$ cat src/rtl/mem_access_pkg.sv
// Shared encodings for the load/store sequencer: funct3 codes, access sizes, FSM states.
package mem_access_pkg;

  localparam logic [2:0] F3_LB  = 3'b000;
  localparam logic [2:0] F3_LH  = 3'b001;
  localparam logic [2:0] F3_LW  = 3'b010;
  localparam logic [2:0] F3_LBU = 3'b100;
  localparam logic [2:0] F3_LHU = 3'b101;
  localparam logic [2:0] F3_SB  = 3'b000;
  localparam logic [2:0] F3_SH  = 3'b001;
  localparam logic [2:0] F3_SW  = 3'b010;

  localparam logic [1:0] SZ_BYTE = 2'b00;
  localparam logic [1:0] SZ_HALF = 2'b01;
  localparam logic [1:0] SZ_WORD = 2'b10;

  typedef enum logic [1:0] {
    ST_IDLE  = 2'd0,
    ST_ISSUE = 2'd1,
    ST_WAIT  = 2'd2,
    ST_RESP  = 2'd3
  } state_e;

  function automatic logic load_f3_ok(input logic [2:0] f3);
    return (f3 == F3_LB) || (f3 == F3_LH) || (f3 == F3_LW) ||
           (f3 == F3_LBU) || (f3 == F3_LHU);
  endfunction

  function automatic logic store_f3_ok(input logic [2:0] f3);
    return (f3 == F3_SB) || (f3 == F3_SH) || (f3 == F3_SW);
  endfunction

endpackage

$ cat src/rtl/mem_access_unit_if.sv
// Request, data-memory and response signals of the load/store sequencer.
// master = pipeline/memory side, slave = the sequencer itself.
interface mem_access_unit_if #(
  parameter int XLEN = 32
);
  logic            req_valid;
  logic            req_ready;
  logic            req_is_load;
  logic            req_is_store;
  logic [2:0]      req_funct3;
  logic [XLEN-1:0] req_addr;
  logic [XLEN-1:0] req_wdata;
  logic [4:0]      req_rd;
  logic            stall;
  logic [XLEN-1:0] mem_address;
  logic [XLEN-1:0] mem_write_data;
  logic            mem_memwrite;
  logic            mem_memread;
  logic [1:0]      mem_byte_size;
  logic            mem_sign_ext;
  logic [XLEN-1:0] mem_read_data;
  logic            resp_valid;
  logic [XLEN-1:0] resp_data;
  logic [4:0]      resp_rd;
  logic            misalign_exc;
  logic            fault_exc;
  logic [XLEN-1:0] exc_addr;

  modport master (
    output req_valid, req_is_load, req_is_store, req_funct3, req_addr,
           req_wdata, req_rd, mem_read_data,
    input  req_ready, stall, mem_address, mem_write_data, mem_memwrite,
           mem_memread, mem_byte_size, mem_sign_ext, resp_valid, resp_data,
           resp_rd, misalign_exc, fault_exc, exc_addr
  );

  modport slave (
    input  req_valid, req_is_load, req_is_store, req_funct3, req_addr,
           req_wdata, req_rd, mem_read_data,
    output req_ready, stall, mem_address, mem_write_data, mem_memwrite,
           mem_memread, mem_byte_size, mem_sign_ext, resp_valid, resp_data,
           resp_rd, misalign_exc, fault_exc, exc_addr
  );
endinterface

$ cat src/rtl/mem_access_decode.sv
// Combinational funct3/address decode: access size, sign extension and the
// fault/misalign classification of a request.
module mem_access_decode
  import mem_access_pkg::*;
#(
  parameter int ADDR_BITS = 10,
  parameter int XLEN      = 32
) (
  input  logic            is_load,
  input  logic            is_store,
  input  logic [2:0]      funct3,
  input  logic [XLEN-1:0] addr,
  output logic [1:0]      byte_size,
  output logic            sign_ext,
  output logic            misalign,
  output logic            fault
);

  logic out_of_range;
  logic bad_f3;

  always_comb begin
    byte_size    = funct3[1:0];
    sign_ext     = is_load & ~funct3[2];
    out_of_range = (addr >> ADDR_BITS) != '0;
    bad_f3       = (is_load & ~load_f3_ok(funct3)) |
                   (is_store & ~store_f3_ok(funct3));
    fault        = (is_load & is_store) | bad_f3 | out_of_range;
    // funct3[1:0]==11 is always a fault, so only half/word need alignment
    misalign     = ((byte_size == SZ_HALF) & addr[0]) |
                   ((byte_size == SZ_WORD) & (addr[1:0] != 2'b00));
  end

endmodule

$ cat src/rtl/mem_access_unit.sv
// Load/store sequencer between the MEM stage and a 2-cycle registered data
// memory: single-cycle stores, 4-cycle loads with pipeline stall.
module mem_access_unit
  import mem_access_pkg::*;
#(
  parameter int ADDR_BITS = 10,
  parameter int XLEN      = 32
) (
  input logic              clock,
  input logic              reset,
  mem_access_unit_if.slave bus
);

  state_e          state_q, state_d;
  logic [XLEN-1:0] addr_q, addr_d;
  logic [XLEN-1:0] wdata_q, wdata_d;
  logic [1:0]      size_q, size_d;
  logic            sign_q, sign_d;
  logic [4:0]      rd_q, rd_d;
  logic            memread_q, memread_d;
  logic            memwrite_q, memwrite_d;
  logic            mis_q, mis_d;
  logic            flt_q, flt_d;
  logic [XLEN-1:0] exc_addr_q, exc_addr_d;

  logic [1:0] dec_size;
  logic       dec_sign, dec_mis, dec_flt;
  logic       idle, accept, ok;

  mem_access_decode #(
    .ADDR_BITS (ADDR_BITS),
    .XLEN      (XLEN)
  ) u_decode (
    .is_load   (bus.req_is_load),
    .is_store  (bus.req_is_store),
    .funct3    (bus.req_funct3),
    .addr      (bus.req_addr),
    .byte_size (dec_size),
    .sign_ext  (dec_sign),
    .misalign  (dec_mis),
    .fault     (dec_flt)
  );

  assign idle   = (state_q == ST_IDLE);
  assign accept = bus.req_valid & idle & (bus.req_is_load | bus.req_is_store);
  assign ok     = accept & ~dec_flt & ~dec_mis;

  always_comb begin
    state_d    = state_q;
    addr_d     = addr_q;
    wdata_d    = wdata_q;
    size_d     = size_q;
    sign_d     = sign_q;
    rd_d       = rd_q;
    exc_addr_d = exc_addr_q;
    memread_d  = 1'b0;
    memwrite_d = 1'b0;
    mis_d      = 1'b0;
    flt_d      = 1'b0;

    unique case (state_q)
      ST_IDLE: begin
        if (ok) begin
          addr_d = bus.req_addr;
          size_d = dec_size;
          sign_d = dec_sign;
          if (bus.req_is_load) begin
            memread_d = 1'b1;
            rd_d      = bus.req_rd;
            state_d   = ST_ISSUE;
          end else begin
            memwrite_d = 1'b1;
            wdata_d    = bus.req_wdata;
          end
        end
        if (accept & (dec_flt | dec_mis)) begin
          flt_d      = dec_flt;
          mis_d      = ~dec_flt;
          exc_addr_d = bus.req_addr;
        end
      end
      ST_ISSUE: state_d = ST_WAIT;
      ST_WAIT:  state_d = ST_RESP;
      ST_RESP:  state_d = ST_IDLE;
      default:  state_d = ST_IDLE;
    endcase
  end

  always_ff @(posedge clock) begin
    if (reset) begin
      state_q    <= ST_IDLE;
      addr_q     <= '0;
      wdata_q    <= '0;
      size_q     <= SZ_BYTE;
      sign_q     <= 1'b0;
      rd_q       <= '0;
      memread_q  <= 1'b0;
      memwrite_q <= 1'b0;
      mis_q      <= 1'b0;
      flt_q      <= 1'b0;
      exc_addr_q <= '0;
    end else begin
      state_q    <= state_d;
      addr_q     <= addr_d;
      wdata_q    <= wdata_d;
      size_q     <= size_d;
      sign_q     <= sign_d;
      rd_q       <= rd_d;
      memread_q  <= memread_d;
      memwrite_q <= memwrite_d;
      mis_q      <= mis_d;
      flt_q      <= flt_d;
      exc_addr_q <= exc_addr_d;
    end
  end

  // Pulses are masked by reset so nothing reaches memory in a reset cycle.
  assign bus.req_ready      = idle & ~reset;
  assign bus.stall          = ~reset & ((state_q == ST_ISSUE) | (state_q == ST_WAIT) |
                              (idle & bus.req_valid & bus.req_is_load & ~dec_flt & ~dec_mis));
  assign bus.mem_address    = addr_q;
  assign bus.mem_write_data = wdata_q;
  assign bus.mem_byte_size  = size_q;
  assign bus.mem_sign_ext   = sign_q;
  assign bus.mem_memread    = memread_q & ~reset;
  assign bus.mem_memwrite   = memwrite_q & ~reset;
  assign bus.resp_valid     = (state_q == ST_RESP) & ~reset;
  assign bus.resp_data      = bus.resp_valid ? bus.mem_read_data : '0;
  assign bus.resp_rd        = bus.resp_valid ? rd_q : '0;
  assign bus.misalign_exc   = mis_q & ~reset;
  assign bus.fault_exc      = flt_q & ~reset;
  assign bus.exc_addr       = exc_addr_q;

endmodule

$ cat src/flat_wrapper.sv
// flat-port wrapper written by rule: the top's interface ports become plain ports
module mem_access_unit_flat import mem_access_pkg::*;
#(
  parameter int ADDR_BITS = 10,
  parameter int XLEN      = 32
)
  (clock, reset, bus_req_valid, bus_req_is_load, bus_req_is_store, bus_req_funct3, bus_req_addr, bus_req_wdata, bus_req_rd, bus_mem_read_data, bus_req_ready, bus_stall, bus_mem_address, bus_mem_write_data, bus_mem_memwrite, bus_mem_memread, bus_mem_byte_size, bus_mem_sign_ext, bus_resp_valid, bus_resp_data, bus_resp_rd, bus_misalign_exc, bus_fault_exc, bus_exc_addr);
  mem_access_unit_if #(.XLEN(XLEN)) bus_i ();
  input logic clock;
  input logic reset;
  input wire logic [$bits(bus_i.req_valid)-1:0] bus_req_valid;
  input wire logic [$bits(bus_i.req_is_load)-1:0] bus_req_is_load;
  input wire logic [$bits(bus_i.req_is_store)-1:0] bus_req_is_store;
  input wire logic [$bits(bus_i.req_funct3)-1:0] bus_req_funct3;
  input wire logic [$bits(bus_i.req_addr)-1:0] bus_req_addr;
  input wire logic [$bits(bus_i.req_wdata)-1:0] bus_req_wdata;
  input wire logic [$bits(bus_i.req_rd)-1:0] bus_req_rd;
  input wire logic [$bits(bus_i.mem_read_data)-1:0] bus_mem_read_data;
  output wire logic [$bits(bus_i.req_ready)-1:0] bus_req_ready;
  output wire logic [$bits(bus_i.stall)-1:0] bus_stall;
  output wire logic [$bits(bus_i.mem_address)-1:0] bus_mem_address;
  output wire logic [$bits(bus_i.mem_write_data)-1:0] bus_mem_write_data;
  output wire logic [$bits(bus_i.mem_memwrite)-1:0] bus_mem_memwrite;
  output wire logic [$bits(bus_i.mem_memread)-1:0] bus_mem_memread;
  output wire logic [$bits(bus_i.mem_byte_size)-1:0] bus_mem_byte_size;
  output wire logic [$bits(bus_i.mem_sign_ext)-1:0] bus_mem_sign_ext;
  output wire logic [$bits(bus_i.resp_valid)-1:0] bus_resp_valid;
  output wire logic [$bits(bus_i.resp_data)-1:0] bus_resp_data;
  output wire logic [$bits(bus_i.resp_rd)-1:0] bus_resp_rd;
  output wire logic [$bits(bus_i.misalign_exc)-1:0] bus_misalign_exc;
  output wire logic [$bits(bus_i.fault_exc)-1:0] bus_fault_exc;
  output wire logic [$bits(bus_i.exc_addr)-1:0] bus_exc_addr;
  assign bus_i.req_valid = bus_req_valid;
  assign bus_i.req_is_load = bus_req_is_load;
  assign bus_i.req_is_store = bus_req_is_store;
  assign bus_i.req_funct3 = bus_req_funct3;
  assign bus_i.req_addr = bus_req_addr;
  assign bus_i.req_wdata = bus_req_wdata;
  assign bus_i.req_rd = bus_req_rd;
  assign bus_i.mem_read_data = bus_mem_read_data;
  assign bus_req_ready = bus_i.req_ready;
  assign bus_stall = bus_i.stall;
  assign bus_mem_address = bus_i.mem_address;
  assign bus_mem_write_data = bus_i.mem_write_data;
  assign bus_mem_memwrite = bus_i.mem_memwrite;
  assign bus_mem_memread = bus_i.mem_memread;
  assign bus_mem_byte_size = bus_i.mem_byte_size;
  assign bus_mem_sign_ext = bus_i.mem_sign_ext;
  assign bus_resp_valid = bus_i.resp_valid;
  assign bus_resp_data = bus_i.resp_data;
  assign bus_resp_rd = bus_i.resp_rd;
  assign bus_misalign_exc = bus_i.misalign_exc;
  assign bus_fault_exc = bus_i.fault_exc;
  assign bus_exc_addr = bus_i.exc_addr;
  mem_access_unit #(.ADDR_BITS(ADDR_BITS), .XLEN(XLEN)) u_core (.clock(clock), .reset(reset), .bus(bus_i));
endmodule
$ cat config.mk
export PLATFORM = ihp-sg13g2
export DESIGN_NAME = mem_access_unit_flat
export DESIGN_NICKNAME = d
export VERILOG_FILES = /design/src/rtl/mem_access_pkg.sv /design/src/rtl/mem_access_unit_if.sv /design/src/rtl/mem_access_decode.sv /design/src/rtl/mem_access_unit.sv /design/src/flat_wrapper.sv
export SDC_FILE = /design/constraint.sdc
export NUM_CORES = 1
export LEC_CHECK = 0
export ABC_AREA = 1
export BUFFER_PORTS_ARGS = -buffer_cell sg13g2_buf_2
export CAP_MARGIN = 25
export CELL_PAD_IN_SITES_DETAIL_PLACEMENT = 0
export CELL_PAD_IN_SITES_GLOBAL_PLACEMENT = 1
export CORE_MARGIN = 20
export CORE_UTILIZATION = 34
export CTS_CLUSTER_DIAMETER = 60
export DETAILED_ROUTE_END_ITERATION = 12
export GPL_TIMING_DRIVEN = 0
export PLACE_DENSITY_LB_ADDON = 0.15
export SLEW_MARGIN = 20
export SYNTH_ARGS = -nofsm -noshare
export SYNTH_HDL_FRONTEND = slang
export SYNTH_SLANG_ARGS = --single-unit
$ cat constraint.sdc
create_clock -name clock -period 1.05 [get_ports clock]
set_input_delay 0.0525 -clock clock [delete_from_list [all_inputs] [get_ports clock]]
set_output_delay 0.0525 -clock clock [all_outputs]
set_load 0.03 [all_outputs]
$ cat ihp-sg13g2_excerpts/config.mk
# Some lines of ihp-sg13g2/config.mk
# A value set with ?= is a default, which the design's own settings replace.
export DONT_USE_CELLS += \
sg13g2_lgcp_1 \
sg13g2_sighold \
sg13g2_slgcp_1 \
sg13g2_dfrbp_2
export IO_PLACER_V ?= Metal2
export IO_PLACER_H ?= Metal3
export CORE_MARGIN ?= 17.5
export PLACE_DENSITY ?= 0.65
export MIN_ROUTING_LAYER    ?= Metal2
export MAX_ROUTING_LAYER    ?= Metal5
$ cat ihp-sg13g2_excerpts/tech.lef
# Some lines of ihp-sg13g2/lef/sg13g2_tech.lef
LAYER Metal1
  TYPE ROUTING ;
  DIRECTION HORIZONTAL ;
  PITCH 0.42 ;
  WIDTH 0.16 ;
END Metal1
LAYER Metal2
  TYPE ROUTING ;
  DIRECTION VERTICAL ;
  PITCH 0.48 ;
  WIDTH 0.20 ;
END Metal2
LAYER Metal3
  TYPE ROUTING ;
  DIRECTION HORIZONTAL ;
  PITCH 0.42 ;
  WIDTH 0.20 ;
END Metal3
LAYER Metal4
  TYPE ROUTING ;
  DIRECTION VERTICAL ;
  PITCH 0.48 ;
  WIDTH 0.20 ;
END Metal4
LAYER Metal5
  TYPE ROUTING ;
  DIRECTION HORIZONTAL ;
  PITCH 0.42 ;
  WIDTH 0.20 ;
END Metal5
# Some lines of ihp-sg13g2/lef/sg13g2_stdcell.lef
SITE CoreSite
  CLASS CORE ;
  SIZE 0.48 BY 3.78 ;
END CoreSite
$ cat ihp-sg13g2_excerpts/setRC.tcl
# Some lines of ihp-sg13g2/setRC.tcl
# Resistance in kohm and capacitance in pF, per um of wire. Final timing uses extracted values instead.
set_layer_rc -layer Metal2 -resistance 2.53519E-03 -capacitance 1.69121E-04
set_layer_rc -layer Metal3 -resistance 1.54329E-03 -capacitance 1.82832E-04
set_layer_rc -layer Metal4 -resistance 6.31424E-04 -capacitance 1.66454E-04
set_layer_rc -layer Metal5 -resistance 6.84051E-04 -capacitance 8.57431E-05
set_wire_rc -signal -resistance 2.07259E-03 -capacitance 1.73072E-04
set_wire_rc -clock -resistance 2.48603E-03 -capacitance 1.44812E-04
$ cat ihp-sg13g2_excerpts/cells.lib
/* Excerpt of the cell library that the flow read, with its values unchanged. It holds, for a
   selection of cell families, the type with the most total area after synthesis of the first run.
   Some cells of the worst setup path after layout of the first run are included. Some of that
   path's arcs have their delay table, with only the index points near the path's slews and loads.
   The other tables are samples, cut to their first index points. Everything else is left out. */
/* ihp-sg13g2/lib/sg13g2_stdcell_typ_1p20V_25C.lib */
library (sg13g2_stdcell_typ_1p20V_25C) {
  delay_model : table_lookup;
  capacitive_load_unit (1,pf);
  leakage_power_unit : "1pW";
  time_unit : "1ns";
  voltage_unit : "1V";
  input_threshold_pct_fall : 50;
  input_threshold_pct_rise : 50;
  nom_temperature : 25;
  nom_voltage : 1.2;
  output_threshold_pct_fall : 50;
  output_threshold_pct_rise : 50;
  slew_lower_threshold_pct_fall : 20;
  slew_lower_threshold_pct_rise : 20;
  slew_upper_threshold_pct_fall : 80;
  slew_upper_threshold_pct_rise : 80;
  operating_conditions (sg13g2_stdcell_typ_1p20V_25C) {
    process : 1;
    temperature : 25;
    voltage : 1.2;
  }
  power_lut_template (POWER_7x7ds1) {
    variable_1 : input_transition_time;
    variable_2 : total_output_net_capacitance;
  }
  lu_table_template (TIMING_DELAY_7x7ds1) {
    variable_1 : input_net_transition;
    variable_2 : total_output_net_capacitance;
  }
  power_lut_template (passive_POWER_7x1ds1) {
    variable_1 : input_transition_time;
  }
  cell (sg13g2_buf_16) {
    area : 45.36;
    pin (X) {
      direction : "output";
      function : "A";
      timing () {
        related_pin : "A";
        timing_sense : positive_unate;
        timing_type : combinational;
        cell_fall (TIMING_DELAY_7x7ds1) {
          index_1 ("0.0186, 0.0966");
          index_2 ("0.001, 0.3744");
          values ( \
            "0.0631229, 0.12956", \
            "0.100157, 0.167888" \
          );
        }
      }
    }
    pin (A) {
      direction : "input";
      capacitance : 0.0170499;
    }
  }
  cell (sg13g2_dfrbpq_1) {
    area : 48.9888;
    cell_leakage_power : 510.516;
    pin (Q) {
      direction : "output";
      function : "IQ";
    }
    pin (CLK) {
      direction : "input";
      capacitance : 0.00276968;
      internal_power () {
        rise_power (passive_POWER_7x1ds1) {
          index_1 ("0.0186, 0.0966");
          values ( \
            "0.0110468, 0.0106605" \
          );
        }
      }
    }
    pin (D) {
      direction : "input";
      capacitance : 0.00141962;
    }
    pin (RESET_B) {
      direction : "input";
      capacitance : 0.00508666;
    }
    ff (IQ,IQN) {
      clear : "RESET_B'";
      clocked_on : "CLK";
      next_state : "D";
    }
  }
  cell (sg13g2_dfrbpq_2) {
    area : 50.8032;
    pin (Q) {
      direction : "output";
      function : "IQ";
      timing () {
        related_pin : "CLK";
        timing_sense : non_unate;
        timing_type : rising_edge;
        cell_rise (TIMING_DELAY_7x7ds1) {
          index_1 ("0.0186, 0.0966");
          index_2 ("0.001, 0.0468, 0.078");
          values ( \
            "0.167479, 0.239245, 0.282804", \
            "0.205028, 0.276785, 0.320311" \
          );
        }
      }
    }
    pin (CLK) {
      direction : "input";
      capacitance : 0.00277906;
    }
    pin (D) {
      direction : "input";
      capacitance : 0.00142328;
    }
    pin (RESET_B) {
      direction : "input";
      capacitance : 0.00513072;
    }
    ff (IQ,IQN) {
      clear : "RESET_B'";
      clocked_on : "CLK";
      next_state : "D";
    }
  }
  cell (sg13g2_inv_4) {
    area : 10.8864;
    pin (Y) {
      direction : "output";
      function : "!(A)";
      timing () {
        related_pin : "A";
        timing_sense : negative_unate;
        timing_type : combinational;
        cell_fall (TIMING_DELAY_7x7ds1) {
          index_1 ("0.0186, 0.0966, 0.174");
          index_2 ("0.001, 0.0936, 0.156");
          values ( \
            "0.0162646, 0.0721143, 0.106943", \
            "0.0319803, 0.117677, 0.155566", \
            "0.0399339, 0.151627, 0.196367" \
          );
        }
      }
    }
    pin (A) {
      direction : "input";
      capacitance : 0.0112211;
    }
  }
  cell (sg13g2_nand2_2) {
    area : 10.8864;
    pin (Y) {
      direction : "output";
      function : "!(A*B)";
      timing () {
        related_pin : "B";
        timing_sense : negative_unate;
        timing_type : combinational;
        cell_fall (TIMING_DELAY_7x7ds1) {
          index_1 ("0.0186, 0.0966");
          index_2 ("0.001, 0.0468, 0.078");
          values ( \
            "0.0335398, 0.133185, 0.199677", \
            "0.0573555, 0.170153, 0.237361" \
          );
        }
      }
    }
    pin (A) {
      direction : "input";
      capacitance : 0.00559162;
    }
    pin (B) {
      direction : "input";
      capacitance : 0.00571313;
    }
  }
  cell (sg13g2_nand2b_2) {
    area : 14.5152;
    cell_leakage_power : 207.93;
    pin (Y) {
      direction : "output";
      function : "!(!A_N*B)";
    }
    pin (A_N) {
      direction : "input";
      capacitance : 0.00219968;
    }
    pin (B) {
      direction : "input";
      capacitance : 0.00561566;
    }
  }
  cell (sg13g2_nor2_1) {
    area : 7.2576;
    cell_leakage_power : 82.9235;
    pin (Y) {
      direction : "output";
      function : "!(A+B)";
      internal_power () {
        related_pin : "B";
        rise_power (POWER_7x7ds1) {
          index_1 ("0.0186, 0.0966");
          index_2 ("0.001, 0.0234");
          values ( \
            "0.00214703, 0.00254861", \
            "0.00206685, 0.00230515" \
          );
        }
      }
    }
    pin (A) {
      direction : "input";
      capacitance : 0.00304068;
    }
    pin (B) {
      direction : "input";
      capacitance : 0.00291906;
    }
  }
  cell (sg13g2_nor2_2) {
    area : 10.8864;
    pin (Y) {
      direction : "output";
      function : "!(A+B)";
      timing () {
        related_pin : "B";
        timing_sense : negative_unate;
        timing_type : combinational;
        cell_rise (TIMING_DELAY_7x7ds1) {
          index_1 ("0.0186, 0.0966");
          index_2 ("0.001, 0.0234");
          values ( \
            "0.0310609, 0.0993172", \
            "0.0515849, 0.133242" \
          );
        }
      }
    }
    pin (A) {
      direction : "input";
      capacitance : 0.00580332;
    }
    pin (B) {
      direction : "input";
      capacitance : 0.00560432;
    }
  }
}
* Yosys cells after proc, flatten, opt, wreduce, memory -nomap -nowiden *
Cells that the tools add are included.

word-level totals
  memories = 0
  ROM bits = 0
  RAM bits = 0
  register bits after elaboration = 110
  latch bits = 0
  input bits = 109
  output and inout bits = 143

operators by class
  mux-type cells = 7
  shift-type cells = 0
  multiply operators = 0
  bitwise gates (word level) = 39
  div/mod/pow operators = 0
  $add $sub $neg = 0
  order comparisons = 0
  reduce and logical (&&, ||, !) cells = 15
  eq/ne operators = 11

operators by type and width
  operator                                                          count
  32-bit two-way mux                                                1
  32-bit nonzero test                                               1
  1-bit bitwise AND                                                 21
  1-bit NOT                                                         10
  1-bit bitwise OR                                                  8
  2-bit case mux with 4 select lines                                1
  2-bit == test (second input constant)                             3
  3-bit == test (second input constant)                             2
  2-bit AND reduction                                               3
  3-bit AND reduction                                               2
  3-bit OR reduction                                                2
  5-bit two-way mux                                                 1
  2-bit by 1-bit == test with 1-bit output (second input constant)  2
  1-bit logical OR                                                  4
  2-bit two-way mux                                                 2
  2-bit inequality test (second input constant)                     2
  3-bit by 1-bit == test with 1-bit output (second input constant)  1
  3-bit by 2-bit == test with 1-bit output (second input constant)  1
  3-bit zero test                                                   1
  2-bit zero test                                                   1
  1-bit two-way mux                                                 2
  2-bit nonzero test                                                1

* Depth between registers and ports, before layout *
Gate-level depths: netlist of the first run.

  word-level depth = 15
  mapped depth = 12

* Hierarchy *
From an unflattened synthesis of the first run, not the netlist that was laid out.

second synthesis, totals
  cell total of the unflattened synthesis = 632
  area total of the unflattened synthesis = 10108.0 um2

modules (own cells, without submodules)
  module             cells an instance  sequential area each (um2)  area each (um2)  times used
  mem_access_unit    598                5388.8                      9841.3           1
  mem_access_decode  34                 0.0                         266.7            1

* Worst setup path after synthesis of the first run *
OpenSTA, ideal clock, no wires.

  path kind = register -> output
  from = reg u_core.state_q[1]
  to = out bus_resp_data[10]
  arrival = 1092 ps
  setup slack = -95 ps
  path buffers = 1
  cell stages (with the launch flop) = 6
  path through = dfrbpq_1 nand2_1 nor2_1 inv_1 buf_1 nor2b_1

between the ends
  longest elaborated chain between the ends = 3

ends and longest elaborated chain
  item                      RTL line                source
  start: declaration        mem_access_unit.sv:14   state_e state_q, state_d;
  start signal: assignment  mem_access_unit.sv:103  state_q <= state_d;
  2-bit == test             mem_access_unit.sv:127  assign bus.resp_valid = (state_q == ST_RESP) & ~reset;
  1-bit bitwise AND         mem_access_unit.sv:127
  via bus_resp_valid        flat_wrapper.sv:27      output wire logic [$bits(bus_i.resp_valid)-1:0] bus_resp_valid;
  32-bit two-way mux        mem_access_unit.sv:128  assign bus.resp_data = bus.resp_valid ? bus.mem_read_data : '0;
  end: declaration          flat_wrapper.sv:28      output wire logic [$bits(bus_i.resp_data)-1:0] bus_resp_data;

The timed path passes the listed nets, and every way through them passes these cells.

* Final worst setup path of the first run *
  from = reg u_core.state_q[0]
  to = out bus_resp_data[22]

between the ends
  longest elaborated chain between the ends = 3

ends and longest elaborated chain
  item                RTL line
  2-bit == test       mem_access_unit.sv:127
  1-bit bitwise AND   mem_access_unit.sv:127
  32-bit two-way mux  mem_access_unit.sv:128

Every way passes these cells.

* Use of the excerpt's cells after synthesis of the first run *
cells by type
  cell                           count  total area (um2)
  dfrbpq_1                       110    5388.8
  nor2_1                         107    776.6
  nand2b_2                       29     420.9
  nor2_2                         5      54.4
  nand2_2                        4      43.5
  types not in the excerpt (20)  337    3042.7
  total                          592    9727.0

* Slew, load and delay along the final worst setup path of the first run *
Loads are pin plus wire capacitance. Wire resistance can move a delay away from a plain table lookup.

launch
  path kind = register -> output
  launch clock arrival = 0.2951 ns

arc by arc
  cell      timing arc  edges         input wire delay (ns)  input slew (ns)  output load (pF)  cell delay (ns)
  dfrbpq_2  CLK to Q    rise to rise  0.0000                 0.0312           0.0214            0.2054
  nand2_2   B to Y      rise to fall  0.0001                 0.0555           0.0068            0.0582
  nor2_2    B to Y      fall to rise  0.0000                 0.0372           0.0172            0.0875
  inv_4     A to Y      rise to fall  0.0003                 0.0880           0.0363            0.0607
  buf_16    A to X      fall to fall  0.0015                 0.0458           0.0530            0.0849
  buf_16    A to X      fall to fall  0.0018                 0.0262           0.0249            0.0709
  buf_2     A to X      fall to fall  0.0004                 0.0208           0.0202            0.0877
  nor2b_2   A to Y      fall to rise  0.0004                 0.0428           0.0122            0.0714
  buf_8     A to X      rise to rise  0.0002                 0.0689           0.0385            0.0946

end of the path
  arrival = 1.1227 ns
  data required time = 0.9975 ns
  setup slack = -0.1252 ns

==> results of run 1 <==
==> synth_stat cells <==
cell type	instances	area (um2)
sg13g2_and2_1	1	9.07
sg13g2_nand3_1	39	354
sg13g2_inv_2	3	21.8
sg13g2_buf_1	18	131
sg13g2_buf_2	15	136
sg13g2_tiehi	1	7.26
sg13g2_nor2b_2	30	381
sg13g2_inv_1	45	245
sg13g2_nor3_1	46	417
sg13g2_nand2b_2	29	421
sg13g2_nand2_1	51	370
sg13g2_o21ai_1	1	9.07
sg13g2_buf_8	5	118
sg13g2_nand3b_1	1	12.7
sg13g2_and3_1	23	292
sg13g2_nand2b_1	5	45.4
sg13g2_nor2_1	107	777
sg13g2_or2_1	1	9.07
sg13g2_xnor2_1	1	14.5
sg13g2_a21oi_1	6	54.4
sg13g2_nor2b_1	44	399
sg13g2_nor3_2	1	16.3
sg13g2_nand2_2	4	43.5
sg13g2_dfrbpq_1	110	5390
sg13g2_nor2_2	5	54.4
==> power by group <==
group / switching, W / internal [W]
combinational: 0.000465 / 0.000506
sequential: 0.0000356 / 0.00578
clock: 0.00121 / 0.00229
total: 0.00171 / 0.00858
==> cell type report <==
class,count,area share
Sequential cell,110,0.306
Clock inverter,2,0.000618
Tie cell,110,0.0453
Inverter,48,0.0176
Timing Repair Buffer,375,0.302
Multi-Input combinational cell,395,0.239
Buffer,35,0.0473
Clock buffer,17,0.0426
==> metal layers <==
layer   global-route usage  up-vias  part of all wire
Metal4            0.000201        0            0.0076
Metal3               0.140       47              0.44
Metal1                   -     2832                 -
Metal5                   0        -                 0
Metal2               0.214     2329              0.55
==> metrics by stage <==
stage                     std cells  TNS, ps  total power (W)
after floorplan                 701        0          0.00623
after global placement          951   -21830          0.00652
after detailed placement        987   -35790          0.00655
after CTS                      1082    -6120           0.0102
after global routing           1092   -13330           0.0106
final                          1092    -6420           0.0103
==> cell families (layout without fill, tap and decap cells) <==
kind of cell | count (synthesis) | after routing | share of synthesized area
xor+xnor | 1 | 1 | 0.00149
other cells | 1 | 110 | 0.000746
compound gates | 7 | 7 | 0.00653
simple gates | 387 | 387 | 0.370
buf+inv | 86 | 477 | 0.0670
flops | 110 | 110 | 0.554
==> layout by cell type, fill, tap and decap left out, types with 2 or more instances in the layout <==
master,n
sg13g2_a21oi_1,4
sg13g2_a21oi_2,2
sg13g2_and3_1,23
sg13g2_buf_1,42
sg13g2_buf_16,52
sg13g2_buf_2,220
sg13g2_buf_4,4
sg13g2_buf_8,55
sg13g2_dfrbpq_1,108
sg13g2_dfrbpq_2,2
sg13g2_dlygate4sd3_1,54
sg13g2_inv_1,46
sg13g2_nand2_1,46
sg13g2_nand2_2,9
sg13g2_nand2b_1,5
sg13g2_nand2b_2,29
sg13g2_nand3_1,39
sg13g2_nor2_1,51
sg13g2_nor2_2,61
sg13g2_nor2b_1,16
sg13g2_nor2b_2,58
sg13g2_nor3_1,20
sg13g2_nor3_2,27
sg13g2_tiehi,110
==> registers in the layout, summed over array words and instances (netlist names) <==
register / count
u_core.bus.exc_addr: 32
u_core.bus.mem_address: 32
u_core.bus.mem_byte_size: 2
u_core.bus.mem_sign_ext: 1
u_core.bus.mem_write_data: 32
u_core.flt_q: 1
u_core.memread_q: 1
u_core.memwrite_q: 1
u_core.mis_q: 1
u_core.rd_q: 5
u_core.state_q: 2
==> worst min-delay path, cell delays in order <==
cell            delay [ps]
sg13g2_buf_2            60
sg13g2_inv_1            30
sg13g2_nand3_1          70
sg13g2_nand2_1          50
sg13g2_nor2b_2          30
==> worst max-delay path by stage <==
| stage | to | slack (ps) | cells past startpoint |
|---|---|---|---|
| 6_report | bus_resp_data[22] | -130 | 8 |
| 5_1_grt | bus_resp_rd[3] | -200 | 8 |
| 4_1_cts | bus_resp_data[21] | -150 | 8 |
| 3_5_place_dp | u_core.bus.mem_write_data[6] | -460 | 12 |
| 3_3_place_gp | u_core.bus.mem_write_data[18] | -240 | 11 |
| 2_1_floorplan | u_core.bus.mem_write_data[10] | 10 | 12 |
==> what timing repair did <==
action	CTS	global route
setup endpoints to repair	133	115
pin swaps	5	26
resized for setup	170	147
hold buffers	52	2
setup buffers	27	16
gates cloned	0	0
hold endpoints to repair	61	2
==> qor_table.md, run 1 <==
| Item | This run | Unit |
|---|---|---|
| Max cap viols | 0 | - |
| Violated checks | fanout limit, setup timing | - |
| Total standard cell area after synthesis | 9730 | um2 |
| Req. time, crit path | 1000 | ps |
| Classification of the worst-slack hold path | in2reg | - |
| Remaining antenna violation count | 0 | - |
| Utilization after layout | 0.627 | - |
| Worst Hold Margin | 15.8 | ps |
| Cell count of the worst hold path | 5 | - |
| Hold endpoint | u_core.bus.mem_write_data[20] | - |
| Static Leak | 843 | nW |
| CTS H-tree lvls | 4 | - |
| Post-Synthesis Mean Instance Area | 16.4 | um2 |
| Arrival time worst endpoint | 1120 | ps |
| Total of warnings raised by yosys | 1 | - |
| IO Port Bufs | 250 | - |
| Vertical extent of the die | 209 | um |
| Slack of the worst reg-to-reg path | -100 | ps |
| Synth-to-layout area growth | 81.0 | % |
| Peak supply drop | 6700 | uV |
| Worst setup slack after layout | -125 | ps |
| Yosys reg bits | 110 | - |
| Slew at the pin with the worst max-slew slack | 282 | ps |
| Sequential fraction of the synthesis area | 0.554 | - |
| Clock Path Buffers | 2 | - |
| Synthesized instance count | 592 | - |
| Worst Hold Launch | bus_req_wdata[20] | - |
| Vias per inst | 4.77 | - |
| Fin. Hold Viols | 0 | - |
| Max-slew violation total from the final report | 0 | - |
| Total global-route track usage | 0.0865 | - |
| TritonCTS clock tree | done | - |
| Setup repair after global routing missed its margin | yes | - |
| 1st-pass router iterations | 4 | - |
| Wire length of the first global-routing pass | 42000 | um |
| Headroom to the max-slew limit | 0.888 | - |
| Worst clock skew on the final layout | 15.5 | ps |
| Number of setup violations in the final report | 104 | - |
| Detailed-route wire length | 29000 | um |
| Metal3 routed WL | 12900 | um |
| Final nets | 1201 | - |
| FILL cells | 1417 | - |
| Synth cell types | 25 | - |
| Effective utilization at floorplan | 0.346 | - |
| Critical path type | reg2out | - |
| FF+latch area | 5390 | um2 |
| Antenna cell count | 0 | - |
| Die extent in x | 209 | um |
| Result of the run | finished with violations | - |
| Routability congestion estimate | 0.661 | - |
| Critical path origin | u_core.state_q[0] | - |
| Placed inst area | 13200 | um2 |
| Metal4 wire len | 220 | um |
| Floorplan row count | 44 | - |
| Number of DRC markers after the initial detailed-route iteration | 206 | - |
| Final HPWL DP | 22000 | um |
| Clock tree sinks | 110 | - |
| Worst path buffer plus inverter count | 5 | - |
| Worst setup timing slack at the placement stage | -460 | ps |
| Endpoint of the worst-slack reg-to-reg timing path | u_core.bus.mem_write_data[8] | - |
| CTS root buf | sg13g2_buf_8 | - |
| Minimum period implied by the final worst setup slack | 1180 | ps |
| Number of global-route vias before repair | 5620 | - |
| Worst Reg-to-Reg Cells | 9 | - |
| Die footprint | 43700 | um2 |
| Delay of the slowest cell on the worst path | 210 | ps |
| CP Max Fanout | 5 | - |
| Number of well taps | 0 | - |
| Routed len/inst | 26.6 | um |
| Category of the worst setup path capture point | output pin | - |
| F_max | 0.851 | GHz |
| Maximum number of pins on one net before global-route repair | 17 | - |
| Critical Path Start Type | flop | - |
| Area of the core | 28100 | um2 |
| Critical register-to-register path startpoint | u_core.state_q[0] | - |
| Vias after detailed routing | 5208 | - |
| Worst-path cell chain | nand2_2 -> nor2_2 -> inv_4 -> buf_16 -> buf_16 -> buf_2 -> nor2b_2 -> buf_8 | - |
| Total overflow reported by the global router | 0 | - |
| Total area of multi-input combinational cells | 4200 | um2 |
| Cts bufs inserted | 17 | - |
| Later-pin clock latency in the skew report | 310 | ps |
| Cell class contributing the biggest share of worst-path delay | buffers and inverters | - |
| WL Metal2 | 15900 | um |
| Final standard cell area without fillers | 17600 | um2 |
| Power density over the cells | 584 | nW/um2 |
| Critical-path cell with the highest stage delay | sg13g2_dfrbpq_2 | - |
| Antenna violations before repair | 0 | - |
| Top-level I/O count | 252 | - |
| Cell type with the highest occurrence count on the critical path | sg13g2_buf_16 | - |
| Reg clk slew, reported paths | 30 | ps |
| Share of post-route cells with drive strength above 1 | 0.479 | - |
| Final worst path period share | 1.12 | - |
| Number of max-fanout violations in the final report | 1 | - |
| Number of remaining DRC errors | 0 | - |
Power figures use the tool's default switching activity.
==> inputs of run 2 (changes only) <==
- ABC_AREA: 1 -> not set
- CORE_UTILIZATION: 34 -> 35
==> run 2 against run 1 <==
Against the previous run:
- the flow still finishes with violations (fanout limit, setup timing)
- cell count is 9.2% lower
- combinational power down 9.7%
- sequential cell count unchanged
- register-to-register slack lost 60 ps
- sequential share of layout area rose by 1.7 points
- clock power about the same
- critical path depth did not move
==> qor_table.md, run 2 <==
| Item | This run | Unit | Change |
|---|---|---|---|
| Floorplan row count | 43 | - | -2.3% |
| Reg clk slew, reported paths | 30 | ps | about the same |
| Die footprint | 43300 | um2 | -0.90% |
| Violated checks | fanout limit, setup timing | - |  |
| Utilization after layout | 0.611 | - | -0.0161 |
| Post-Synthesis Mean Instance Area | 19.4 | um2 | +18% |
| Most frequent cell after synthesis | sg13g2_nor2b_1 | - |  |
| Worst setup timing slack at the placement stage | -824 | ps | -363 ps |
| Maximum number of pins on one net before global-route repair | 17 | - | unchanged |
| Vias per inst | 4.82 | - | +1.1% |
| Fin. Hold Viols | 0 | - | unchanged |
| Share of post-route cells with drive strength above 1 | 0.371 | - | -0.108 |
| Synthesized instance count | 511 | - | -14% |
| Commonest cells in the synthesized netlist | 157 x sg13g2_nor2b_1, 110 x sg13g2_dfrbpq_1, 82 x sg13g2_mux2_1, 38 x sg13g2_and2_1, 28 x sg13g2_inv_1 | - |  |
| CP Max Fanout | 8 | - | +3 |
| Final nets | 1100 | - | -8.4% |
| Category of the worst setup path capture point | flop | - |  |
| Critical register-to-register path startpoint | u_core.state_q[1] | - |  |
| Worst setup slack after layout | -161 | ps | -35.4 ps |
| CTS H-tree lvls | 4 | - | unchanged |
| Slew at the pin with the worst max-slew slack | 285 | ps | +2.80 ps |
| Number of well taps | 0 | - | unchanged |
| Worst Reg-to-Reg Cells | 8 | - | -1 |
| Arrival time worst endpoint | 1390 | ps | +270 ps |
| Peak supply drop | 4500 | uV | -33% |
| Clock tree sinks | 110 | - | unchanged |
| Detailed-route wire length | 27800 | um | -4.3% |
| Later-pin clock latency in the skew report | 300 | ps | about the same |
| Classification of the worst-slack hold path | in2reg | - |  |
| Number of global-route vias before repair | 5216 | - | -7.2% |
| Headroom to the max-slew limit | 0.886 | - | -0.00112 |
| Slack of the worst reg-to-reg path | -160 | ps | -60 ps |
| Fraction of post-synthesis cell area in the top cell type by area | 0.544 | - | -0.00975 |
| Minimum period implied by the final worst setup slack | 1210 | ps | +35.4 ps |
| Antenna violations before repair | 0 | - | unchanged |
| Number of setup violations in the final report | 142 | - | +37% |
| Number of DRC markers after the initial detailed-route iteration | 156 | - | -24% |
| Critical path type | reg2reg | - |  |
| F_max | 0.826 | GHz | -2.9% |
| Final worst path period share | 1.15 | - | +0.0337 |
| TritonCTS clock tree | done | - |  |
| Req. time, crit path | 1230 | ps | +230 ps |
| Accumulated negative setup slack | -15420 | ps | -9000 ps |
| Max cap viols | 0 | - | unchanged |
| Final HPWL DP | 21600 | um | -1.8% |
| Total global-route track usage | 0.0829 | - | -0.00360 |
| Yosys reg bits | 110 | - | unchanged |
| Routability congestion estimate | 0.543 | - | -18% |
| Biggest area contributors in the synthesized netlist | sg13g2_dfrbpq_1 54%, sg13g2_mux2_1 15%, sg13g2_nor2b_1 14% | - |  |
| Top-level I/O count | 252 | - | unchanged |
| Critical path origin | u_core.state_q[1] | - |  |
| Top_reg_cell synth | sg13g2_dfrbpq_1 | - |  |
| Vias after detailed routing | 4779 | - | -8.2% |
| Routed len/inst | 28.0 | um | +5.4% |
| Area of the core | 27300 | um2 | -2.8% |
| Static Leak | 836 | nW | -0.79% |
| Effective utilization at floorplan | 0.363 | - | +0.0165 |
| Critical path capture point | u_core.bus.mem_write_data[12] | - |  |
| Remaining antenna violation count | 0 | - | unchanged |
| Result of the run | finished with violations | - |  |
| CTS root buf | sg13g2_buf_8 | - |  |
| Power density over the cells | 609 | nW/um2 | +4.1% |
| Antenna cell count | 0 | - | unchanged |
| Vertical extent of the die | 208 | um | -0.45% |
| Commonest non-fill, non-tap cell in the layout | sg13g2_buf_2 | - |  |
| Wire length of the first global-routing pass | 38900 | um | -7.3% |
| Total overflow reported by the global router | 0 | - | unchanged |
| Most frequent cells in the layout | 219 x sg13g2_buf_2, 157 x sg13g2_nor2b_1, 110 x sg13g2_tiehi | - |  |
| Total of warnings raised by yosys | 1 | - | unchanged |
| Total standard cell area after synthesis | 9900 | um2 | +1.8% |
| Cts bufs inserted | 17 | - | unchanged |
| Clock Path Buffers | 2 | - | unchanged |
| Cell type contributing the most total cell area after synthesis | sg13g2_dfrbpq_1 | - |  |
| Max-slew violation total from the final report | 0 | - | unchanged |
| Number of remaining DRC errors | 0 | - | unchanged |
| IO Port Bufs | 250 | - | unchanged |
| Synth cell types | 26 | - | +4.0% |
| Worst clock skew on the final layout | 3.11 | ps | -12.4 ps |
| Endpoint of the worst-slack reg-to-reg timing path | u_core.bus.mem_write_data[12] | - |  |
| 1st-pass router iterations | 4 | - | unchanged |
| Sequential fraction of the synthesis area | 0.544 | - | -0.00975 |
| Synth-to-layout area growth | 68.4 | % |  |
| Critical Path Start Type | flop | - |  |
| Setup repair after global routing missed its margin | yes | - |  |
| Die extent in x | 208 | um | -0.45% |
| Number of max-fanout violations in the final report | 1 | - | unchanged |
run 2: cell types whose count changed in the layout (fill, tap and decap cells not counted), sizes merged, moves of 16 or more:
cell         before  now
inv              50   30
nor3             47   26
nor2b            74  157
nor2            112    5
nand2            55    1
nand2b           34    0
dlygate4sd3      54   38
and2              1   38
and3             23    1
mux2              0   82
nand3            39    0
run 2: cells by family after synthesis:
group | after synthesis | synth area share
buf+inv | 66 | 0.0621
flops | 110 | 0.544
other cells | 1 | 0.000733
simple gates | 242 | 0.232
mux | 82 | 0.150
xor+xnor | 1 | 0.00147
compound gates | 9 | 0.00880
run 2: timing repair:
action / CTS / global route
pin swaps: 41 / 6
setup buffers: 22 / 13
gates resized for setup: 154 / 64
hold endpoints to repair: 33 / 5
setup endpoints to repair: 146 / 147
hold buffers: 33 / 5
run 2: metrics by stage:
step | total power, W | area, um2 | hold slack [ps] | instances
finish | 0.0101 | 16700 | 22.4 | 991
global route | 0.0105 | 16700 | 0.0442 | 991
CTS | 0.0102 | 16000 | 0.409 | 975
detailed placement | 0.00656 | 13300 | 266 | 903
global placement | 0.00652 | 13000 | 263 | 870
floorplan | 0.00625 | 10800 | 165 | 620
run 2: cell type report:
class	instances	area, um2
clock inverter	2	10.9
sequential	110	5390
buffer	37	660
multi-input combinational	334	4080
inverter	28	152
fill	1377	10600
timing repair buffer	353	4830
clock buffer	17	749
tie	110	798
run 2: per-layer routing:
metal / global-route usage / wire [um] / vias up / part of all wire
Metal1: - / - / 2590 / -
Metal2: 0.205 / 14900 / 2135 / 0.54
Metal3: 0.132 / 12500 / 54 / 0.45
Metal4: 0.00217 / 417 / 0 / 0.015
Metal5: 0 / 0 / - / 0
run 2: where the power goes:
| group | internal [W] | switching [W] |
|---|---|---|
| sequential | 0.00578 | 0.0000233 |
| clock | 0.00229 | 0.00118 |
| combinational | 0.000476 | 0.000400 |
run 2: critical path, stage by stage, from the launching register on:
cell and delay, ps:
sg13g2_dfrbpq_2 190, sg13g2_nor3_2 110, sg13g2_o21ai_1 70, sg13g2_buf_2 110, sg13g2_nor4_2 160, sg13g2_buf_8 150
sg13g2_buf_16 90, sg13g2_buf_16 70, sg13g2_mux2_1 150
run 2: worst min-delay path by stage:
stage	from	endpoint	slack, ps	cells past startpoint
finish	bus_req_addr[29]	u_core.bus.exc_addr[29]	20	3
global route	bus_req_addr[15]	u_core.bus.exc_addr[15]	0.04	3
CTS	bus_req_rd[2]	u_core.rd_q[2]	0.4	3
detailed placement	u_core.bus.mem_address[26]	u_core.bus.mem_address[26]	270	2
global placement	u_core.bus.mem_address[13]	u_core.bus.mem_address[13]	260	2
floorplan	bus_req_is_load	u_core.memread_q	160	2
==> inputs of run 3 (changes only) <==
- BUFFER_PORTS_ARGS: -buffer_cell sg13g2_buf_2 -> -buffer_cell sg13g2_buf_1
- RECOVER_POWER: not set -> 100
==> run 3 against run 2 <==
Against the previous run:
- the run still ends with fanout limit, setup timing unresolved
- largest power group unchanged
- critical path depth did not move
- power fell by 0.42%
- first-iteration DRC count fell by 5.8%
- design area fell by 2.2%
- critical path type unchanged
- sequential share of layout area rose by 0.73 points
- count of clock-buffer cells in the layout did not move
==> qor_table.md, run 3 (same netlist as run 2, synthesis figures left out) <==
| Item | This run | Unit | Change |
|---|---|---|---|
| Vertical extent of the die | 208 | um | unchanged |
| Later-pin clock latency in the skew report | 300 | ps | about the same |
| Number of remaining DRC errors | 0 | - | unchanged |
| Number of DRC markers after the initial detailed-route iteration | 147 | - | -5.8% |
| Worst Hold Margin | 16.1 | ps | -6.31 ps |
| Utilization after layout | 0.597 | - | -0.0135 |
| Vias after detailed routing | 4775 | - | -0.084% |
| Classification of the worst-slack hold path | in2reg | - |  |
| Peak supply drop | 8310 | uV | +85% |
| Critical path type | reg2reg | - |  |
| Worst Reg-to-Reg Cells | 8 | - | unchanged |
| Effective utilization at floorplan | 0.363 | - | unchanged |
| Cts bufs inserted | 17 | - | unchanged |
| Final standard cell area without fillers | 16300 | um2 | -2.2% |
| Minimum period implied by the final worst setup slack | 1240 | ps | +31.8 ps |
| 1st-pass router iterations | 4 | - | unchanged |
| Floorplan row count | 43 | - | unchanged |
| Commonest non-fill, non-tap cell in the layout | sg13g2_buf_1 | - |  |
| Arrival time worst endpoint | 1420 | ps | +30 ps |
| Critical-path cell with the highest stage delay | sg13g2_dfrbpq_2 | - |  |
| Number of setup violations in the final report | 139 | - | -2.1% |
| Most frequent cells in the layout | 254 x sg13g2_buf_1, 157 x sg13g2_nor2b_1, 110 x sg13g2_tiehi | - |  |
| Share of post-route cells with drive strength above 1 | 0.165 | - | -0.207 |
| Critical path origin | u_core.state_q[1] | - |  |
| Delay of the slowest cell on the worst path | 190 | ps | about the same |
| Slack of the worst reg-to-reg path | -190 | ps | -30 ps |
| Vias per inst | 4.82 | - | about the same |
| Wire length of the first global-routing pass | 39800 | um | +2.2% |
| Req. time, crit path | 1230 | ps | about the same |
| F_max | 0.805 | GHz | -2.6% |
| Worst Hold Launch | bus_req_wdata[30] | - |  |
| CTS root buf | sg13g2_buf_8 | - |  |
| Max cap viols | 0 | - | unchanged |
| Routed len/inst | 28.2 | um | +0.70% |
| Hold endpoint | u_core.bus.mem_write_data[30] | - |  |
| Worst clock skew on the final layout | 3.26 | ps | +0.147 ps |
| Category of the worst setup path capture point | flop | - |  |
| Reg clk slew, reported paths | 30 | ps | about the same |
| Remaining antenna violation count | 0 | - | unchanged |
| CTS H-tree lvls | 4 | - | unchanged |
| Top-level I/O count | 252 | - | unchanged |
| Die extent in x | 208 | um | unchanged |
| Area of the core | 27300 | um2 | unchanged |
| Worst-path cell chain | nor3_2 -> o21ai_1 -> buf_2 -> nor4_2 -> buf_8 -> buf_16 -> buf_16 -> mux2_1 | - |  |
| Max-slew violation total from the final report | 0 | - | unchanged |
| Power density over the cells | 620 | nW/um2 | +1.8% |
| Result of the run | finished with violations | - |  |
| Static Leak | 852 | nW | +1.9% |
| Routability congestion estimate | 0.543 | - | +0.11% |
| Final nets | 1099 | - | -0.091% |
| Total overflow reported by the global router | 0 | - | unchanged |
| Accumulated negative setup slack | -17120 | ps | -1700 ps |
| Critical register-to-register path startpoint | u_core.state_q[1] | - |  |
| IO Port Bufs | 250 | - | unchanged |
| Endpoint of the worst-slack reg-to-reg timing path | u_core.bus.mem_write_data[7] | - |  |
| Cell count of the worst hold path | 3 | - | unchanged |
| CP Max Fanout | 8 | - | unchanged |
| Headroom to the max-slew limit | 0.878 | - | -0.00815 |
| Antenna cell count | 0 | - | unchanged |
| Synth-to-layout area growth | 64.7 | % |  |
| Slew at the pin with the worst max-slew slack | 305 | ps | +20.4 ps |
| Total global-route track usage | 0.0840 | - | +0.00114 |
| Detailed-route wire length | 28000 | um | +0.60% |
| Maximum number of pins on one net before global-route repair | 17 | - | unchanged |
| Final worst path period share | 1.18 | - | +0.0303 |
| Placed inst area | 12800 | um2 | -3.4% |
| Setup repair after global routing missed its margin | yes | - |  |
| Clock tree sinks | 110 | - | unchanged |
| TritonCTS clock tree | done | - |  |
| Critical Path Start Type | flop | - |  |
| Number of max-fanout violations in the final report | 1 | - | unchanged |
| Number of global-route vias before repair | 5243 | - | +0.52% |
| Clock Path Buffers | 2 | - | unchanged |
| Cell type with the highest occurrence count on the critical path | sg13g2_buf_16 | - |  |
| Fin. Hold Viols | 0 | - | unchanged |
| Worst setup slack after layout | -192 | ps | -31.8 ps |
| Worst setup timing slack at the placement stage | -816 | ps | +7.78 ps |
| Antenna violations before repair | 0 | - | unchanged |
| Number of well taps | 0 | - | unchanged |
| Final HPWL DP | 21200 | um | -1.8% |
| Violated checks | fanout limit, setup timing | - |  |
| Die footprint | 43300 | um2 | unchanged |
## run 3: stage by stage
step / std cells / power (W)
finish: 990 / 0.0101
global route: 990 / 0.0104
CTS: 985 / 0.0102
detailed placement: 903 / 0.00650
global placement: 870 / 0.00647
floorplan: 620 / 0.00625
## run 3: layout make-up
| class | instances | area [um2] |
|---|---|---|
| clock buffers | 17 | 749 |
| repair buffers | 353 | 4470 |
| flip-flops and latches | 110 | 5390 |
| tie cells | 110 | 798 |
| fillers | 1364 | 11000 |
| multi-input cells | 334 | 4070 |
| clock inverters | 2 | 10.9 |
| inverters | 28 | 152 |
| plain buffers | 36 | 653 |
## run 3: worst max path at each step
stage | depth (start not counted) | end
5_1_grt | 8 | u_core.bus.mem_write_data[7]
2_1_floorplan | 8 | u_core.bus.mem_write_data[11]
3_5_place_dp | 10 | u_core.bus.mem_write_data[1]
3_3_place_gp | 9 | u_core.bus.mem_write_data[29]
4_1_cts | 8 | u_core.bus.mem_write_data[18]
6_report | 8 | u_core.bus.mem_write_data[7]
## run 3: per-layer routing
layer / up-vias / track usage / share of wire / wire (um)
Metal1: 2591 / - / - / -
Metal2: 2129 / 0.205 / 0.52 / 14600
Metal3: 55 / 0.136 / 0.46 / 12800
Metal4: 0 / 0.00227 / 0.018 / 517
Metal5: - / 0 / 0 / 0
## run 3: repair_timing
item,in CTS,in global routing
hold endpoints to repair,34,0
gates cloned,0,0
hold buffers,34,0
setup buffers,29,10
pin swaps,40,11
gates resized for setup,221,42
endpoints found under the setup margin,148,149
## run 3: worst max-delay path, delay by kind of cell (launching register included)
| kind | cells | cell delay [ps] |
|---|---|---|
| flip-flops | 1 | 190 |
| buffers and inverters | 4 | 390 |
| multiplexers | 1 | 160 |
| AO/OA/AOI/OAI | 1 | 80 |
| AND/OR/NAND/NOR | 2 | 290 |
## run 3: power breakdown
part	internal (W)	total, W	switching [W]
clock network	0.00229	0.00349	0.00121
logic	0.000416	0.000810	0.000394
registers	0.00578	0.00580	0.0000231
total	0.00848	0.0101	0.00162
